[config.mk]
export PLATFORM = ihp-sg13g2
export DESIGN_NAME = id_ex_stage_reg_flat
export DESIGN_NICKNAME = d
export VERILOG_FILES = /design/src/rtl/pipe_pkg.sv /design/src/rtl/id_ex_stage_reg_if.sv /design/src/rtl/id_ex_stage_reg_hazard_detect.sv /design/src/rtl/id_ex_stage_reg.sv /design/src/flat_wrapper.sv
export SDC_FILE = /design/constraint.sdc
export NUM_CORES = 1
export LEC_CHECK = 0
export BUFFER_PORTS_ARGS = -buffer_cell sg13g2_buf_2
export CORE_AREA = 18 18 173 176
export CTS_BUF_LIST = sg13g2_buf_8
export CTS_CLUSTER_DIAMETER = 80
export CTS_CLUSTER_SIZE = 6
export DETAILED_ROUTE_END_ITERATION = 6
export DIE_AREA = 0 0 191 194
export HOLD_SLACK_MARGIN = 0.15
export PLACE_DENSITY = 0.87
export REMOVE_ABC_BUFFERS = 1
export SLEW_MARGIN = 20
export SYNTH_ARGS = -nofsm -noshare
export SYNTH_HDL_FRONTEND = slang
export SYNTH_SLANG_ARGS = --single-unit
[constraint.sdc]
create_clock -name Clk -period 1.9 [get_ports Clk]
set_input_delay 0.19 -clock Clk [delete_from_list [all_inputs] [get_ports Clk]]
set_output_delay 0.19 -clock Clk [all_outputs]
set_load 0.005 [all_outputs]
[src/rtl/pipe_pkg.sv]
// -----------------------------------------------------------------------------
// pipe_pkg
// Shared pipeline definitions for the ID/EX stage and its neighbours.
//   DATA_W / REG_AW : default datapath and register-specifier widths
//   alu_op_e        : ALU operation class carried down the pipe
//   ctrl_t          : packed control bundle; an all-zero value is a bubble
// -----------------------------------------------------------------------------
package pipe_pkg;

  localparam int DATA_W = 32;
  localparam int REG_AW = 5;

  typedef enum logic [1:0] {
    ALU_ADD   = 2'b00,
    ALU_SUB   = 2'b01,
    ALU_FUNCT = 2'b10
  } alu_op_e;

  typedef struct packed {
    logic    reg_write;
    logic    mem_to_reg;
    logic    mem_read;
    logic    mem_write;
    logic    alu_src;
    logic    reg_dst;
    alu_op_e alu_op;
  } ctrl_t;

  // Zeroing the whole bundle is what turns a slot into a no-op.
  localparam ctrl_t CTRL_BUBBLE = '0;

endpackage

[src/rtl/id_ex_stage_reg_if.sv]
// -----------------------------------------------------------------------------
// id_ex_stage_reg_if
// Bundles every non-clock/reset signal of the ID/EX register.
//   master : ID stage / WB stage / branch unit side (drives ID_*, WB_*, Flush)
//   slave  : the ID/EX register itself (drives Stall, EX_*, Bubble_Cnt)
// -----------------------------------------------------------------------------
interface id_ex_stage_reg_if
  import pipe_pkg::*;
#(
  parameter int DATA_W = pipe_pkg::DATA_W,
  parameter int REG_AW = pipe_pkg::REG_AW,
  parameter int CNT_W  = 16
);

  // ID side
  logic              ID_Valid;
  logic [REG_AW-1:0] ID_Rs;
  logic [REG_AW-1:0] ID_Rt;
  logic [REG_AW-1:0] ID_Rd;
  logic              ID_UsesRt;
  logic [DATA_W-1:0] ID_RD1;
  logic [DATA_W-1:0] ID_RD2;
  logic [DATA_W-1:0] ID_Imm;
  logic [DATA_W-1:0] ID_PC4;
  logic              ID_RegWrite;
  logic              ID_MemtoReg;
  logic              ID_MemRead;
  logic              ID_MemWrite;
  logic              ID_ALUSrc;
  logic              ID_RegDst;
  logic [1:0]        ID_ALUOp;

  // WB write port (mirrors the register file write)
  logic              WB_RegWrite;
  logic [REG_AW-1:0] WB_WN;
  logic [DATA_W-1:0] WB_WD;

  logic              Flush;
  logic              Stall;

  // EX side
  logic              EX_Valid;
  logic [REG_AW-1:0] EX_Rs;
  logic [REG_AW-1:0] EX_Rt;
  logic [REG_AW-1:0] EX_Rd;
  logic [DATA_W-1:0] EX_RD1;
  logic [DATA_W-1:0] EX_RD2;
  logic [DATA_W-1:0] EX_Imm;
  logic [DATA_W-1:0] EX_PC4;
  logic              EX_RegWrite;
  logic              EX_MemtoReg;
  logic              EX_MemRead;
  logic              EX_MemWrite;
  logic              EX_ALUSrc;
  logic              EX_RegDst;
  logic [1:0]        EX_ALUOp;
  logic [CNT_W-1:0]  Bubble_Cnt;

  modport master (
    output ID_Valid, ID_Rs, ID_Rt, ID_Rd, ID_UsesRt, ID_RD1, ID_RD2, ID_Imm, ID_PC4,
           ID_RegWrite, ID_MemtoReg, ID_MemRead, ID_MemWrite, ID_ALUSrc, ID_RegDst,
           ID_ALUOp, WB_RegWrite, WB_WN, WB_WD, Flush,
    input  Stall, EX_Valid, EX_Rs, EX_Rt, EX_Rd, EX_RD1, EX_RD2, EX_Imm, EX_PC4,
           EX_RegWrite, EX_MemtoReg, EX_MemRead, EX_MemWrite, EX_ALUSrc, EX_RegDst,
           EX_ALUOp, Bubble_Cnt
  );

  modport slave (
    input  ID_Valid, ID_Rs, ID_Rt, ID_Rd, ID_UsesRt, ID_RD1, ID_RD2, ID_Imm, ID_PC4,
           ID_RegWrite, ID_MemtoReg, ID_MemRead, ID_MemWrite, ID_ALUSrc, ID_RegDst,
           ID_ALUOp, WB_RegWrite, WB_WN, WB_WD, Flush,
    output Stall, EX_Valid, EX_Rs, EX_Rt, EX_Rd, EX_RD1, EX_RD2, EX_Imm, EX_PC4,
           EX_RegWrite, EX_MemtoReg, EX_MemRead, EX_MemWrite, EX_ALUSrc, EX_RegDst,
           EX_ALUOp, Bubble_Cnt
  );

endinterface

[src/rtl/id_ex_stage_reg_hazard_detect.sv]
// -----------------------------------------------------------------------------
// hazard_detect
// Combinational load-use hazard detector. Flags when the instruction now in
// EX is a load whose destination (Rt) is a source of the instruction in ID.
//   ex_mem_read, ex_valid, ex_rt : state of the instruction in EX
//   id_valid, id_rs, id_rt       : instruction in ID
//   id_uses_rt                   : ID instruction really reads Rt
//   stall                        : hold PC and IF/ID, bubble into EX
// -----------------------------------------------------------------------------
module hazard_detect #(
  parameter int REG_AW = 5
) (
  input  logic              ex_mem_read,
  input  logic              ex_valid,
  input  logic [REG_AW-1:0] ex_rt,
  input  logic              id_valid,
  input  logic              id_uses_rt,
  input  logic [REG_AW-1:0] id_rs,
  input  logic [REG_AW-1:0] id_rt,
  output logic              stall
);

  // A load into r0 produces nothing to wait for, so it never stalls.
  always_comb begin
    stall = 1'b0;
    if (ex_mem_read && ex_valid && (ex_rt != '0) && id_valid) begin
      stall = (ex_rt == id_rs) || (id_uses_rt && (ex_rt == id_rt));
    end
  end

endmodule

[src/rtl/id_ex_stage_reg.sv]
// -----------------------------------------------------------------------------
// id_ex_stage_reg
// ID/EX pipeline register directly after the register file.
//   Clk, Rst_n : clock and asynchronous active-low reset
//   bus        : slave side of id_ex_stage_reg_if (ID inputs, WB write port,
//                Flush in; Stall, registered EX_* copies, Bubble_Cnt out)
// The register file writes on the clock edge and reads combinationally, so a
// WB write landing on the same edge is forwarded into RD1/RD2 here. Load-use
// hazards and flushes load a bubble; bubbles caused by a real ID instruction
// are counted in a saturating counter.
// -----------------------------------------------------------------------------
module id_ex_stage_reg
  import pipe_pkg::*;
#(
  parameter int DATA_W = pipe_pkg::DATA_W,
  parameter int REG_AW = pipe_pkg::REG_AW,
  parameter int CNT_W  = 16
) (
  input logic              Clk,
  input logic              Rst_n,
  id_ex_stage_reg_if.slave bus
);

  localparam logic [CNT_W-1:0] CNT_MAX = '1;
  localparam logic [CNT_W-1:0] CNT_ONE = {{(CNT_W-1){1'b0}}, 1'b1};

  logic              valid_q, valid_d;
  logic [REG_AW-1:0] rs_q, rs_d;
  logic [REG_AW-1:0] rt_q, rt_d;
  logic [REG_AW-1:0] rd_q, rd_d;
  logic [DATA_W-1:0] rd1_q, rd1_d;
  logic [DATA_W-1:0] rd2_q, rd2_d;
  logic [DATA_W-1:0] imm_q, imm_d;
  logic [DATA_W-1:0] pc4_q, pc4_d;
  ctrl_t             ctrl_q, ctrl_d;
  logic [CNT_W-1:0]  cnt_q, cnt_d;

  logic              stall;
  logic              load_bubble;
  logic              wb_hit_rs;
  logic              wb_hit_rt;
  logic [DATA_W-1:0] rd1_byp;
  logic [DATA_W-1:0] rd2_byp;
  ctrl_t             ctrl_id;

  hazard_detect #(
    .REG_AW(REG_AW)
  ) u_hazard_detect (
    .ex_mem_read(ctrl_q.mem_read),
    .ex_valid   (valid_q),
    .ex_rt      (rt_q),
    .id_valid   (bus.ID_Valid),
    .id_uses_rt (bus.ID_UsesRt),
    .id_rs      (bus.ID_Rs),
    .id_rt      (bus.ID_Rt),
    .stall      (stall)
  );

  // Write-through bypass: r0 is hardwired zero and must never pick up WB data.
  always_comb begin
    wb_hit_rs = bus.WB_RegWrite && (bus.WB_WN != '0) && (bus.WB_WN == bus.ID_Rs);
    wb_hit_rt = bus.WB_RegWrite && (bus.WB_WN != '0) && (bus.WB_WN == bus.ID_Rt);
    rd1_byp   = wb_hit_rs ? bus.WB_WD : bus.ID_RD1;
    rd2_byp   = wb_hit_rt ? bus.WB_WD : bus.ID_RD2;
  end

  always_comb begin
    ctrl_id            = CTRL_BUBBLE;
    ctrl_id.reg_write  = bus.ID_RegWrite;
    ctrl_id.mem_to_reg = bus.ID_MemtoReg;
    ctrl_id.mem_read   = bus.ID_MemRead;
    ctrl_id.mem_write  = bus.ID_MemWrite;
    ctrl_id.alu_src    = bus.ID_ALUSrc;
    ctrl_id.reg_dst    = bus.ID_RegDst;
    ctrl_id.alu_op     = alu_op_e'(bus.ID_ALUOp);
  end

  // Flush outranks Stall, but both simply load a bubble, so they share one
  // path; the counter therefore advances at most once per edge.
  always_comb begin
    load_bubble = bus.Flush || stall;
    valid_d     = 1'b0;
    rs_d        = '0;
    rt_d        = '0;
    rd_d        = '0;
    rd1_d       = '0;
    rd2_d       = '0;
    imm_d       = '0;
    pc4_d       = '0;
    ctrl_d      = CTRL_BUBBLE;
    cnt_d       = cnt_q;
    if (!load_bubble) begin
      valid_d = bus.ID_Valid;
      rs_d    = bus.ID_Rs;
      rt_d    = bus.ID_Rt;
      rd_d    = bus.ID_Rd;
      rd1_d   = rd1_byp;
      rd2_d   = rd2_byp;
      imm_d   = bus.ID_Imm;
      pc4_d   = bus.ID_PC4;
      ctrl_d  = ctrl_id;
    end
    if (load_bubble && bus.ID_Valid && (cnt_q != CNT_MAX)) begin
      cnt_d = cnt_q + CNT_ONE;
    end
  end

  always_ff @(posedge Clk or negedge Rst_n) begin
    if (!Rst_n) begin
      valid_q <= 1'b0;
      rs_q    <= '0;
      rt_q    <= '0;
      rd_q    <= '0;
      rd1_q   <= '0;
      rd2_q   <= '0;
      imm_q   <= '0;
      pc4_q   <= '0;
      ctrl_q  <= CTRL_BUBBLE;
      cnt_q   <= '0;
    end else begin
      valid_q <= valid_d;
      rs_q    <= rs_d;
      rt_q    <= rt_d;
      rd_q    <= rd_d;
      rd1_q   <= rd1_d;
      rd2_q   <= rd2_d;
      imm_q   <= imm_d;
      pc4_q   <= pc4_d;
      ctrl_q  <= ctrl_d;
      cnt_q   <= cnt_d;
    end
  end

  assign bus.Stall       = stall;
  assign bus.EX_Valid    = valid_q;
  assign bus.EX_Rs       = rs_q;
  assign bus.EX_Rt       = rt_q;
  assign bus.EX_Rd       = rd_q;
  assign bus.EX_RD1      = rd1_q;
  assign bus.EX_RD2      = rd2_q;
  assign bus.EX_Imm      = imm_q;
  assign bus.EX_PC4      = pc4_q;
  assign bus.EX_RegWrite = ctrl_q.reg_write;
  assign bus.EX_MemtoReg = ctrl_q.mem_to_reg;
  assign bus.EX_MemRead  = ctrl_q.mem_read;
  assign bus.EX_MemWrite = ctrl_q.mem_write;
  assign bus.EX_ALUSrc   = ctrl_q.alu_src;
  assign bus.EX_RegDst   = ctrl_q.reg_dst;
  assign bus.EX_ALUOp    = ctrl_q.alu_op;
  assign bus.Bubble_Cnt  = cnt_q;

endmodule

[src/flat_wrapper.sv]
// flat-port wrapper written by rule: the top's interface ports become plain ports
module id_ex_stage_reg_flat import pipe_pkg::*;
#(
  parameter int DATA_W = pipe_pkg::DATA_W,
  parameter int REG_AW = pipe_pkg::REG_AW,
  parameter int CNT_W  = 16
)
  (Clk, Rst_n, bus_ID_Valid, bus_ID_Rs, bus_ID_Rt, bus_ID_Rd, bus_ID_UsesRt, bus_ID_RD1, bus_ID_RD2, bus_ID_Imm, bus_ID_PC4, bus_ID_RegWrite, bus_ID_MemtoReg, bus_ID_MemRead, bus_ID_MemWrite, bus_ID_ALUSrc, bus_ID_RegDst, bus_ID_ALUOp, bus_WB_RegWrite, bus_WB_WN, bus_WB_WD, bus_Flush, bus_Stall, bus_EX_Valid, bus_EX_Rs, bus_EX_Rt, bus_EX_Rd, bus_EX_RD1, bus_EX_RD2, bus_EX_Imm, bus_EX_PC4, bus_EX_RegWrite, bus_EX_MemtoReg, bus_EX_MemRead, bus_EX_MemWrite, bus_EX_ALUSrc, bus_EX_RegDst, bus_EX_ALUOp, bus_Bubble_Cnt);
  id_ex_stage_reg_if #(.DATA_W(DATA_W), .REG_AW(REG_AW), .CNT_W(CNT_W)) bus_i ();
  input logic Clk;
  input logic Rst_n;
  input wire logic [$bits(bus_i.ID_Valid)-1:0] bus_ID_Valid;
  input wire logic [$bits(bus_i.ID_Rs)-1:0] bus_ID_Rs;
  input wire logic [$bits(bus_i.ID_Rt)-1:0] bus_ID_Rt;
  input wire logic [$bits(bus_i.ID_Rd)-1:0] bus_ID_Rd;
  input wire logic [$bits(bus_i.ID_UsesRt)-1:0] bus_ID_UsesRt;
  input wire logic [$bits(bus_i.ID_RD1)-1:0] bus_ID_RD1;
  input wire logic [$bits(bus_i.ID_RD2)-1:0] bus_ID_RD2;
  input wire logic [$bits(bus_i.ID_Imm)-1:0] bus_ID_Imm;
  input wire logic [$bits(bus_i.ID_PC4)-1:0] bus_ID_PC4;
  input wire logic [$bits(bus_i.ID_RegWrite)-1:0] bus_ID_RegWrite;
  input wire logic [$bits(bus_i.ID_MemtoReg)-1:0] bus_ID_MemtoReg;
  input wire logic [$bits(bus_i.ID_MemRead)-1:0] bus_ID_MemRead;
  input wire logic [$bits(bus_i.ID_MemWrite)-1:0] bus_ID_MemWrite;
  input wire logic [$bits(bus_i.ID_ALUSrc)-1:0] bus_ID_ALUSrc;
  input wire logic [$bits(bus_i.ID_RegDst)-1:0] bus_ID_RegDst;
  input wire logic [$bits(bus_i.ID_ALUOp)-1:0] bus_ID_ALUOp;
  input wire logic [$bits(bus_i.WB_RegWrite)-1:0] bus_WB_RegWrite;
  input wire logic [$bits(bus_i.WB_WN)-1:0] bus_WB_WN;
  input wire logic [$bits(bus_i.WB_WD)-1:0] bus_WB_WD;
  input wire logic [$bits(bus_i.Flush)-1:0] bus_Flush;
  output wire logic [$bits(bus_i.Stall)-1:0] bus_Stall;
  output wire logic [$bits(bus_i.EX_Valid)-1:0] bus_EX_Valid;
  output wire logic [$bits(bus_i.EX_Rs)-1:0] bus_EX_Rs;
  output wire logic [$bits(bus_i.EX_Rt)-1:0] bus_EX_Rt;
  output wire logic [$bits(bus_i.EX_Rd)-1:0] bus_EX_Rd;
  output wire logic [$bits(bus_i.EX_RD1)-1:0] bus_EX_RD1;
  output wire logic [$bits(bus_i.EX_RD2)-1:0] bus_EX_RD2;
  output wire logic [$bits(bus_i.EX_Imm)-1:0] bus_EX_Imm;
  output wire logic [$bits(bus_i.EX_PC4)-1:0] bus_EX_PC4;
  output wire logic [$bits(bus_i.EX_RegWrite)-1:0] bus_EX_RegWrite;
  output wire logic [$bits(bus_i.EX_MemtoReg)-1:0] bus_EX_MemtoReg;
  output wire logic [$bits(bus_i.EX_MemRead)-1:0] bus_EX_MemRead;
  output wire logic [$bits(bus_i.EX_MemWrite)-1:0] bus_EX_MemWrite;
  output wire logic [$bits(bus_i.EX_ALUSrc)-1:0] bus_EX_ALUSrc;
  output wire logic [$bits(bus_i.EX_RegDst)-1:0] bus_EX_RegDst;
  output wire logic [$bits(bus_i.EX_ALUOp)-1:0] bus_EX_ALUOp;
  output wire logic [$bits(bus_i.Bubble_Cnt)-1:0] bus_Bubble_Cnt;
  assign bus_i.ID_Valid = bus_ID_Valid;
  assign bus_i.ID_Rs = bus_ID_Rs;
  assign bus_i.ID_Rt = bus_ID_Rt;
  assign bus_i.ID_Rd = bus_ID_Rd;
  assign bus_i.ID_UsesRt = bus_ID_UsesRt;
  assign bus_i.ID_RD1 = bus_ID_RD1;
  assign bus_i.ID_RD2 = bus_ID_RD2;
  assign bus_i.ID_Imm = bus_ID_Imm;
  assign bus_i.ID_PC4 = bus_ID_PC4;
  assign bus_i.ID_RegWrite = bus_ID_RegWrite;
  assign bus_i.ID_MemtoReg = bus_ID_MemtoReg;
  assign bus_i.ID_MemRead = bus_ID_MemRead;
  assign bus_i.ID_MemWrite = bus_ID_MemWrite;
  assign bus_i.ID_ALUSrc = bus_ID_ALUSrc;
  assign bus_i.ID_RegDst = bus_ID_RegDst;
  assign bus_i.ID_ALUOp = bus_ID_ALUOp;
  assign bus_i.WB_RegWrite = bus_WB_RegWrite;
  assign bus_i.WB_WN = bus_WB_WN;
  assign bus_i.WB_WD = bus_WB_WD;
  assign bus_i.Flush = bus_Flush;
  assign bus_Stall = bus_i.Stall;
  assign bus_EX_Valid = bus_i.EX_Valid;
  assign bus_EX_Rs = bus_i.EX_Rs;
  assign bus_EX_Rt = bus_i.EX_Rt;
  assign bus_EX_Rd = bus_i.EX_Rd;
  assign bus_EX_RD1 = bus_i.EX_RD1;
  assign bus_EX_RD2 = bus_i.EX_RD2;
  assign bus_EX_Imm = bus_i.EX_Imm;
  assign bus_EX_PC4 = bus_i.EX_PC4;
  assign bus_EX_RegWrite = bus_i.EX_RegWrite;
  assign bus_EX_MemtoReg = bus_i.EX_MemtoReg;
  assign bus_EX_MemRead = bus_i.EX_MemRead;
  assign bus_EX_MemWrite = bus_i.EX_MemWrite;
  assign bus_EX_ALUSrc = bus_i.EX_ALUSrc;
  assign bus_EX_RegDst = bus_i.EX_RegDst;
  assign bus_EX_ALUOp = bus_i.EX_ALUOp;
  assign bus_Bubble_Cnt = bus_i.Bubble_Cnt;
  id_ex_stage_reg #(.DATA_W(DATA_W), .REG_AW(REG_AW), .CNT_W(CNT_W)) u_core (.Clk(Clk), .Rst_n(Rst_n), .bus(bus_i));
endmodule
* Word-level counts from Yosys, hierarchy flattened
Index checks and enable logic that the tools add are counted.
** Storage, ports and cells
- Bits in registers :: 168
- Input port bits :: 194
** Cells by class
- Eq/ne operators :: 5
- $add $sub $neg :: 1
- Reduce and logical (&&, ||, !) cells :: 13
- Muxes and demuxes :: 12
** Operator list (count)
- 2-to-1 mux 32 bit :: 6
- equality test 5 bit :: 4
- adder 16 x 1 -> 16 bit (second input constant) :: 1
- inequality test 16 bit (second input constant) :: 1
- 2-to-1 mux 5 bit :: 3
- nonzero test 5 bit :: 2
- logical AND 1 bit :: 9
- 2-to-1 mux 8 bit :: 1
- logical OR 1 bit :: 2
- 2-to-1 mux 1 bit :: 2

* Longest topological paths before layout
Gate-level depths: netlist (run 1).
- Depth after elaboration :: 7
- Mapped depth :: 9

* Hierarchy
A second synthesis (run 1) with hierarchy kept.
** Second synthesis, totals
- Cell total of the unflattened synthesis :: 537
- Area total of the unflattened synthesis :: 12392.3 um^2
** By module, submodules not included
- id_ex_stage_reg :: cells each 519, instances 1, area an instance 12158.3 um^2
- hazard_detect :: cells each 18, instances 1, area an instance 234.1 um^2

* Least setup slack after synthesis (run 1)
Ideal clock, no wire load.
- Kind :: reg2reg
- Start point :: register u_core.rt_q[2] (netlist: u_core.bus.EX_Rt[2])
- End point :: register u_core.cnt_q[6] (netlist: u_core.bus.Bubble_Cnt[6])
- Setup slack :: 649 ps
- Period minus slack after synthesis :: 1251 ps
- Data arrival time :: 1128 ps
- Path buffers :: 1
- Cell stages (with the launch flop) :: 8
- Path through :: dfrbpq_1 xor2_1 nor4_2 a22oi_1 a221oi_1 buf_4 nand4_1 xnor2_1
** On the way
- Cells in the longest elaborated chain, start to end :: 7
- Elaborated cells on any way between the ends :: 11
- Those cells by class :: eq/ne: 2; mux: 1; reduce/logical: 8
** RTL lines
- start, declared :: line id_ex_stage_reg.sv:29 : logic [REG_AW-1:0] rt_q, rt_d;
- start signal, assigned :: line id_ex_stage_reg.sv:123 : rt_q <= rt_d;
- equality test 5 bit or nonzero test 5 bit (tied branches) :: line id_ex_stage_reg_hazard_detect.sv:27, id_ex_stage_reg_hazard_detect.sv:26
- logical AND 1 bit, on equally long branches :: line id_ex_stage_reg_hazard_detect.sv:27, id_ex_stage_reg_hazard_detect.sv:26
- logical OR 1 bit or logical AND 1 bit (tied branches) :: line id_ex_stage_reg_hazard_detect.sv:27, id_ex_stage_reg_hazard_detect.sv:26
- 2-to-1 mux 1 bit (*) :: line id_ex_stage_reg_hazard_detect.sv:26 : if (ex_mem_read && ex_valid && (ex_rt != '0) && id_valid) begin
- logical OR 1 bit (*) :: line id_ex_stage_reg.sv:81 : load_bubble = bus.Flush || stall;
- logical AND 1 bit (*) (2 in a row) :: line id_ex_stage_reg.sv:103 : if (load_bubble && bus.ID_Valid && (cnt_q != CNT_MAX)) begin
- end signal, assigned :: line id_ex_stage_reg.sv:130 : cnt_q <= cnt_d;
- end, declared :: line id_ex_stage_reg.sv:36 : logic [CNT_W-1:0] cnt_q, cnt_d;
Every way passes the cells marked *; elsewhere a longest branch is shown, timed or not.
A chain may end at the register's enable or synchronous reset.

* Worst setup path in the final report (run 1)
- Start point :: input bus_ID_Rt[2]
- End point :: register u_core.rd1_q[0] (netlist: u_core.bus.EX_RD1[0])
** On the way
- Cells in the longest elaborated chain, start to end :: 6
** RTL lines
- start, declared :: line flat_wrapper.sv:14 : input wire logic [$bits(bus_i.ID_Rt)-1:0] bus_ID_Rt;
- equality test 5 bit :: line id_ex_stage_reg_hazard_detect.sv:27 : stall = (ex_rt == id_rs) || (id_uses_rt && (ex_rt == id_rt));
- logical AND 1 bit :: line id_ex_stage_reg_hazard_detect.sv:27
- logical OR 1 bit :: line id_ex_stage_reg_hazard_detect.sv:27
- 2-to-1 mux 1 bit :: line id_ex_stage_reg_hazard_detect.sv:26
- logical OR 1 bit :: line id_ex_stage_reg.sv:81
- 2-to-1 mux 32 bit :: line id_ex_stage_reg.sv:92 : if (!load_bubble) begin
- named net u_core.rd1_d[0] :: line id_ex_stage_reg.sv:31 : logic [DATA_W-1:0] rd1_q, rd1_d;
- end signal, assigned :: line id_ex_stage_reg.sv:125 : rd1_q <= rd1_d;
- end, declared :: line id_ex_stage_reg.sv:31
The timed path passes the listed nets, and every way through them passes these cells.

==> results.yml, run 1 <==
finish:
  fillers: 692
  ff_latch_area_mm2: 0.00823
  num-nets-final: 1400
  layout-area-overhead-vs-synth_pct: 65.4
  diodes: 0
  multiInputGateArea_mm2: 0.00342
  drive_above_1_share: 0.348
  design_area_mm2: 0.0198
  fin_cells: 1212
logic_synthesis:
  synth_top_area_frac: 0.688
  yosysTopAreaCell: "dfrbpq_1"
  ys_types: 28
  ys_top_cells_by_area: "dfrbpq_1 (69%), and2_1 (6.9%), nand2b_1 (5.1%), a21oi_1 (4.9%), nand2_1 (4.2%)"
  synthFlopType: "dfrbpq_1"
  synth.top_cells.by_count: "dfrbpq_1 (168), and2_1 (91), nand2_1 (69)"
  yosys_warnings: 1
  syn_area_mm2: 0.0120
  syn_area_per_cell_um2: 21.3
  synth_seq_cells: 168
  ys_seq_area_frac: 0.688
  syn_inst: 562
  yosysMostFrequentCell: "dfrbpq_1"
clock_tree:
  root_buffer: "buf_8"
  htreeDepth: 5
  cts_tree: "done"
  clkLatencyLatePin_ns: 0.30
  clkTransAtPathRegs_ns: 0.03
  cts.sinks: 168
  numCtsBuffers: 49
  clockBufferDepth: 3
timing:
  drv_fanout: 1
  finalCriticalPeriod_ns: 1.80
  fin_skew_ns: 0.0122
  hold_ws_ns: 0.291
  finalCritPeriodShare: 0.947
  hold_viol: 0
  worstMarginPinSlew_ns: 0.358
  finalMaxSlewViolations: 0
  finalSetupViolations: 0
  maxSlewHeadroom: 0.857
  fmax_mhz: 556
  rsz0062_at_grt: "no"
detailed_routing:
  wire_per_inst_um: 38.8
  drt-pass1-iter-count: 4
  routed_wl_um: 47000
  antenna_left: 0
  drt_iter0_drc: 750
  num_vias: 7413
  wl_metal4_um: 4320
  wl_metal3_um: 19600
  drc: 0
  via_per_inst: 6.12
  wl_metal2_um: 22900
grt:
  grt_usage: 0.165
  grt_antenna_before_repair: 0
  grt_pass1_vias: 7274
  grt_pass1_wl_um: 65200
  grt_max_degree: 17
  grt.overflow.total: 0
pwr:
  power_density_mw_per_mm2: 462
  power.leakage_uw: 0.497
  ir_worst_vdd_mv: 8.07
  power_uw: 9130
die:
  fp.dieH_um: 194
  start_util: 0.499
  fp.dieW_um: 191
  ioPinCount: 363
  core-area_mm2: 0.0240
  dieArea_mm2: 0.0371
  row_count: 41
  n_tap_cell: 0
place:
  gp_congestion: 0.593
  io_buffers: 362
  placed_area_mm2: 0.0155
  hpwlAfterDp_um: 25700
  placed_cells: 967
flow_run:
  drv_cap: 0
critical_path:
  crit_chain: "dlygate4sd3_1 > buf_2 > xor2_1 > nor4_2 > a22oi_1 > o21ai_1 > buf_2 > buf_2 > a21oi_1 > dlygate4sd3_1"
  cpMostUsedCell: "buf_2"
  critPathTopFamily: "buffers and inverters"
  critical_path_class: "in -> reg"
  critPathSlowestCell: "dlygate4sd3_1"
  max_stage_delay_ns: 0.39
  cp_data_arrival_time_ns: 1.98
  cp.buffers_inverters: 5
  crit_required_ns: 2.08
  worstPathMaxFanout: 6
  startpoint_type: "input pin"
  endpoint_kind: "flip-flop"
run_status:
  outcome: "complete, but fails checks"
  violations: "max-fanout violations"
min_path:
  min_path_type: "reg -> reg"
flip-flops by register name, summed over array words and instances, names as in the netlist:
| name | flops |
|---|---|
| u_core.bus.EX_RD2 | 32 |
| u_core.bus.EX_ALUOp | 2 |
| u_core.bus.EX_ALUSrc | 1 |
| u_core.bus.EX_Valid | 1 |
| u_core.bus.EX_RegWrite | 1 |
| u_core.bus.EX_MemWrite | 1 |
| u_core.bus.EX_Imm | 32 |
| u_core.bus.EX_Rs | 5 |
| u_core.bus.EX_PC4 | 32 |
| u_core.bus.EX_MemtoReg | 1 |
| u_core.bus.EX_Rt | 5 |
| u_core.bus.EX_Rd | 5 |
| u_core.bus.EX_MemRead | 1 |
| u_core.bus.EX_RegDst | 1 |
| u_core.bus.EX_RD1 | 32 |
| u_core.bus.Bubble_Cnt | 16 |
cells in the final DEF, fill, tap and decap left out, types with 19 or more instances in the layout:
cell type      instances
buf_1                 73
nand2b_1              67
nand2_1               69
xnor2_1               19
and2_1                91
buf_2                367
dlygate4sd3_1        186
dfrbpq_1             168
a21oi_1               64
buf_8                 50
per-layer routing:
metal / global-route usage / share of wire
Metal2: 0.415 / 0.49
Metal3: 0.233 / 0.42
Metal4: 0.0340 / 0.092
Metal5: 0.00284 / 0.0052
layout make-up:
cell class,instances,area share
flip-flops and latches,168,0.416
repair buffers,627,0.350
multi-input cells,359,0.173
clock buffers,49,0.0584
clock inverters,8,0.00220
inverters,1,0.000275
power breakdown:
part | total, uW | switching (uW) | internal, uW
Clock | 3100 | 1200 | 1900
Sequential | 5100 | 87.0 | 5020
Combinational | 925 | 393 | 532
Total | 9130 | 1680 | 7450
repair_timing:
item,CTS,global route
endpoints found under the setup margin,0,16
setup buffers,0,2
hold buffers,185,1
resized for setup,0,3
hold endpoints to repair,152,1
worst paths after layout:
path | cells past startpoint | to | slack [ns] | startpoint
min in group asynchronous | 2 | u_core.bus.EX_RD1[11]$_DFF_PN0_ | 0.34 | Rst_n
setup / recovery | 10 | u_core.bus.EX_RD1[0]$_DFF_PN0_ | 0.10 | bus_ID_Rt[2]
setup reg to reg | 8 | u_core.bus.EX_RD1[0]$_DFF_PN0_ | 0.22 | u_core.bus.EX_Rt[2]$_DFF_PN0_
hold reg to reg | 1 | u_core.bus.Bubble_Cnt[6]$_DFFE_PN0P_ | 0.29 | u_core.bus.Bubble_Cnt[6]$_DFFE_PN0P_
max in group asynchronous | 4 | u_core.bus.EX_Imm[17]$_DFF_PN0_ | 0.98 | Rst_n
hold / removal | 1 | u_core.bus.Bubble_Cnt[6]$_DFFE_PN0P_ | 0.29 | u_core.bus.Bubble_Cnt[6]$_DFFE_PN0P_
metrics by stage:
stage	util	setup slack [ns]	setup TNS, ns
2_1_floorplan	-	-1.17	-118.77
3_3_place_gp	0.647	0.283	0
3_5_place_dp	0.647	0.217	0
4_1_cts	0.823	0.0140	0
5_1_grt	0.826	0.0212	0
6_report	0.826	0.101	0
kinds of logic after synthesis:
family / after synthesis / share of synthesized area
AOI/OAI and AO/OA: 70 / 0.0545
DFF: 168 / 0.688
xor gates and xnor gates: 34 / 0.0413
and+or+nand+nor: 254 / 0.187
buffers and inverters: 35 / 0.0279
muxes: 1 / 0.00152
Note: power is estimated with default switching activity, not from simulation.
==> run 2: changes to the inputs <==
Settings changed: CELL_PAD_IN_SITES_DETAIL_PLACEMENT from default to 0, CELL_PAD_IN_SITES_GLOBAL_PLACEMENT from default to 1, CORE_AREA 18 18 173 176 to 18 18 192 195, DIE_AREA 0 0 191 194 to 0 0 210 213, PLACE_DENSITY 0.87 to 0.88.
==> results.yml, run 2 (synthesis gave the netlist of run 1 again) <==
pwr:
  power_density_mw_per_mm2: 454
  ir_worst_vdd_mv: 7.05
  power.leakage_uw: 0.868
place:
  placed_cells: 981
  io_buffers: 362
  placed_area_mm2: 0.0156
  hpwlAfterDp_um: 26400
  gp_congestion: 0.628
clock_tree:
  htreeDepth: 5
  root_buffer: "buf_8"
  post-cts-setup-buffers: 0
  clkLatencyLatePin_ns: 0.31
  cts_tree: "done"
  cts.sinks: 168
  clockBufferDepth: 3
  clkTransAtPathRegs_ns: 0.03
  numCtsBuffers: 49
run_status:
  outcome: "complete, but fails checks"
  violations: "max-fanout violations"
critical_path:
  critPathTopFamily: "buffers and inverters"
  crit_required_ns: 2.08
  cp_data_arrival_time_ns: 2.02
  ff2ff_setup_slack_ns: 0.17
  worstPathMaxFanout: 4
  startpoint_type: "input pin"
  cp.buffers_inverters: 4
  rr_worst_depth: 7
  endpoint_kind: "flip-flop"
  critPathSlowestCell: "dlygate4sd3_1"
  cpMostUsedCell: "dlygate4sd3_1"
  r2r_end: "u_core.bus.EX_RD2[3]$_DFF_PN0_"
  crit_chain: "dlygate4sd3_1 > buf_2 > xor2_1 > nor4_2 > a22oi_1 > o21ai_1 > buf_1 > a21oi_1 > dlygate4sd3_1"
  max_stage_delay_ns: 0.41
  timing.rr.start: "u_core.bus.EX_Rt[2]$_DFF_PN0_"
  critical_path_class: "in -> reg"
die:
  core-area_mm2: 0.0302
  row_count: 46
  n_tap_cell: 0
  fp.dieW_um: 210
  fp.dieH_um: 213
  start_util: 0.396
  dieArea_mm2: 0.0447
  ioPinCount: 363
detailed_routing:
  num_vias: 6825
  antenna_left: 0
  drt_iter0_drc: 447
  via_per_inst: 5.58
  wire_per_inst_um: 33.7
  drt-pass1-iter-count: 5
  routed_wl_um: 41200
  drc: 0
timing:
  finalSetupViolations: 0
  finalCritPeriodShare: 0.971
  worstMarginPinSlew_ns: 0.443
  rsz0062_at_grt: "no"
  finalMaxSlewViolations: 0
  fmax_mhz: 542
  drv_fanout: 1
  maxSlewHeadroom: 0.823
  hold_viol: 0
  fin_skew_ns: 0.0171
  hold_ws_ns: 0.285
  finalCriticalPeriod_ns: 1.84
grt:
  grt_antenna_before_repair: 0
  grt_pass1_vias: 7042
  grt_pass1_wl_um: 58600
  grt_max_degree: 17
  grt_usage: 0.119
  grt.overflow.total: 0
finish:
  diodes: 0
  layout-area-overhead-vs-synth_pct: 65.9
  design_area_mm2: 0.0198
  final_common_cell: "buf_2"
  num-nets-final: 1411
  drive_above_1_share: 0.345
  final_cell_mix: "buf_2 (367), dlygate4sd3_1 (185), dfrbpq_1 (168), and2_1 (91), buf_1 (84)"
  fin_cells: 1223
min_path:
  min_path_type: "in -> reg"
  worstHoldStart: "bus_Flush"
  worstHoldPathCells: 4
  min_to: "u_core.bus.EX_PC4[16]$_DFF_PN0_"
flow_run:
  drv_cap: 0
## run 2: cell count changes in the layout (fill, tap and decap cells not counted)
cell           change
buf_4              +1
nor4_2             -1
dlygate4sd3_1      -1
nor4_1             +1
buf_1             +11
## run 2: final cells by class
type,count,area [um^2]
repair buffers,638,7000
inverters,1,5.44
multi-input cells,359,3410
fillers,1275,10400
clock buffers,49,1160
clock inverters,8,43.5
flip-flops and latches,168,8230
## run 2: worst max path at each step
| stage | from | to | slack (ns) | cells past startpoint |
|---|---|---|---|---|
| 2_1_floorplan | bus_ID_Rs[1] | u_core.bus.EX_RD1[0]$_DFF_PN0_ | -1.17 | 5 |
| 5_1_grt | bus_ID_Rt[1] | u_core.bus.EX_RD2[3]$_DFF_PN0_ | 0.008 | 9 |
| 3_5_place_dp | bus_ID_Rt[2] | u_core.bus.EX_Imm[6]$_DFF_PN0_ | 0.19 | 10 |
| 4_1_cts | bus_ID_Rt[1] | u_core.bus.EX_RD2[7]$_DFF_PN0_ | 0.03 | 9 |
| 6_report | bus_ID_Rt[3] | u_core.bus.EX_RD2[3]$_DFF_PN0_ | 0.06 | 9 |
| 3_3_place_gp | bus_WB_WN[1] | u_core.bus.EX_RD2[0]$_DFF_PN0_ | 0.21 | 8 |
## run 2: tightest hold or removal path: cells and delay by family
family	cells	cell delay [ns]
buffers and inverters	2	0.19
and+or+nand+nor	2	0.17
## run 2: timing repair
| item | 4_1_cts | 5_1_grt |
|---|---|---|
| hold buffers | 185 | 0 |
| endpoints found under the hold margin | 152 | 0 |
| resized for setup | 0 | 2 |
| setup endpoints to repair | 0 | 5 |
## run 2: report_power, final
part / total (uW) / internal, uW / switching, uW
combinational: 896 / 534 / 363
clock: 3010 / 1900 / 1110
sequential: 5090 / 5020 / 75.1
total: 9010 / 7450 / 1550
## run 2: per-stage QoR
stage	TNS, ns	power (uW)	utilization	setup WS, ns
5_1_grt	0	9230	0.657	0.00804
6_report	0	9010	0.657	0.0550
2_1_floorplan	-118.77	5310	-	-1.17
4_1_cts	0	8930	0.656	0.0294
3_3_place_gp	0	5730	0.517	0.212
3_5_place_dp	0	5740	0.517	0.195
## run 2: layer usage
layer / vias up / routed length (um) / GRT usage
Metal5: - / 75 / 0
Metal4: 7 / 1920 / 0.00681
Metal3: 273 / 19100 / 0.196
Metal2: 3276 / 20100 / 0.286
Metal1: 3269 / - / -
==> run 3: changes to the inputs <==
Settings changed: RECOVER_POWER from default to 100.
==> results.yml, run 3 (synthesis gave the netlist of run 1 again) <==
clock_tree:
  cts_tree: "done"
  root_buffer: "buf_8"
  numCtsBuffers: 49
  clkTransAtPathRegs_ns: 0.03
  clkLatencyLatePin_ns: 0.31
  htreeDepth: 5
  clockBufferDepth: 3
  cts.sinks: 168
timing:
  finalCriticalPeriod_ns: 1.82
  fin_skew_ns: 0.0155
  finalSetupViolations: 0
  worstMarginPinSlew_ns: 0.456
  rsz0062_at_grt: "no"
  drv_fanout: 1
  hold_viol: 0
  fmax_mhz: 550
  finalMaxSlewViolations: 0
  maxSlewHeadroom: 0.818
  finalCritPeriodShare: 0.958
die:
  fp.dieW_um: 210
  fp.dieH_um: 213
  start_util: 0.396
  ioPinCount: 363
  dieArea_mm2: 0.0447
  core-area_mm2: 0.0302
  n_tap_cell: 0
  row_count: 46
place:
  placed_area_mm2: 0.0156
  hpwlAfterDp_um: 26400
  io_buffers: 362
  gp_congestion: 0.628
grt:
  grt_antenna_before_repair: 0
  grt_pass1_vias: 7042
  grt.overflow.total: 0
  grt_pass1_wl_um: 58600
  grt_usage: 0.119
  grt_max_degree: 17
finish:
  layout-area-overhead-vs-synth_pct: 63.2
  final_common_cell: "buf_1"
  final_cell_mix: "buf_1 (257), buf_2 (195), dlygate4sd3_1 (185), dfrbpq_1 (168), and2_1 (91)"
  diodes: 0
  drive_above_1_share: 0.204
  num-nets-final: 1411
  post-route-util: 0.646
  fillers: 1391
  design_area_mm2: 0.0195
critical_path:
  cp_data_arrival_time_ns: 2.00
  startpoint_type: "input pin"
  crit_required_ns: 2.08
  worstPathMaxFanout: 4
  critical_path_class: "in -> reg"
  endpoint_kind: "flip-flop"
detailed_routing:
  routed_wl_um: 41000
  via_per_inst: 5.59
  wire_per_inst_um: 33.5
  drt_iter0_drc: 439
  antenna_left: 0
  drt-pass1-iter-count: 4
  drc: 0
  num_vias: 6841
pwr:
  power.leakage_uw: 0.861
  ir_worst_vdd_mv: 6.92
  power_density_mw_per_mm2: 459
flow_run:
  drv_cap: 0
run_status:
  outcome: "complete, but fails checks"
  violations: "max-fanout violations"
min_path:
  min_path_type: "in -> reg"
[run 3: area by class of cell]
| type | instances | area [um^2] | area share |
|---|---|---|---|
| clock buffers | 49 | 1160 | 0.0592 |
| multi-input cells | 359 | 3410 | 0.175 |
| inverters | 1 | 5.44 | 0.000279 |
| flip-flops and latches | 168 | 8230 | 0.422 |
| repair buffers | 638 | 6680 | 0.342 |
| clock inverters | 8 | 43.5 | 0.00223 |
[run 3: per-layer routing]
layer   vias to the layer above  wire [um]  part of all wire  GRT usage
Metal5                        -        126            0.0031          0
Metal4                       13       1770             0.043    0.00681
Metal3                      277      19000              0.46      0.196
Metal2                     3278      20100              0.49      0.286
Metal1                     3273          -                 -          -
[run 3: what timing repair did]
| item | CTS | global route |
|---|---|---|
| hold buffers | 185 | 0 |
| endpoints found under the hold margin | 152 | 0 |
| endpoints found under the setup margin | 0 | 5 |
| resized for setup | 0 | 2 |
| setup buffers | 0 | 0 |
[run 3: per-stage QoR]
step / hold slack [ns] / setup WS (ns) / setup TNS, ns / instances / total power, uW
after floorplan: 0.277 / -1.17 / -118.77 / 528 / 5310
after global placement: 0.285 / 0.212 / 0 / 981 / 5730
after detailed placement: 0.283 / 0.195 / 0 / 981 / 5740
after CTS: 0.275 / 0.0294 / 0 / 1223 / 8930
after global routing: 0.282 / 0.00805 / 0 / 1223 / 9190
final: 0.287 / 0.0807 / 0 / 1223 / 8960
[run 3: power breakdown]
group | internal [uW] | switching [uW] | total (uW)
registers | 5020 | 72.1 | 5090
logic | 490 | 361 | 850
clock network | 1900 | 1110 | 3020
total | 7410 | 1550 | 8960
[run 3: worst max-delay path, stage by stage]
cell and delay (ns):
dlygate4sd3_1 0.36, buf_2 0.10, xor2_1 0.12, nor4_2 0.16
a22oi_1 0.17, o21ai_1 0.26, buf_1 0.17, a21oi_1 0.06
dlygate4sd3_1 0.40
[run 3: worst paths after layout]
path                                                  startpoint                               endpoint  slack (ns)  depth (start not counted)
max                                                 bus_ID_Rt[3]         u_core.bus.EX_RD2[3]$_DFF_PN0_        0.08                          9
min                                                    bus_Flush        u_core.bus.EX_PC4[16]$_DFF_PN0_        0.29                          4
max reg2reg                        u_core.bus.EX_Rt[2]$_DFF_PN0_         u_core.bus.EX_RD2[3]$_DFF_PN0_        0.20                          7
min reg2reg                u_core.bus.Bubble_Cnt[12]$_DFFE_PN0P_  u_core.bus.Bubble_Cnt[12]$_DFFE_PN0P_        0.29                          1
max in group asynchronous                                  Rst_n          u_core.bus.EX_Rd[1]$_DFF_PN0_        0.82                          4
min in group asynchronous                                  Rst_n        u_core.bus.EX_RD2[13]$_DFF_PN0_        0.38                          2
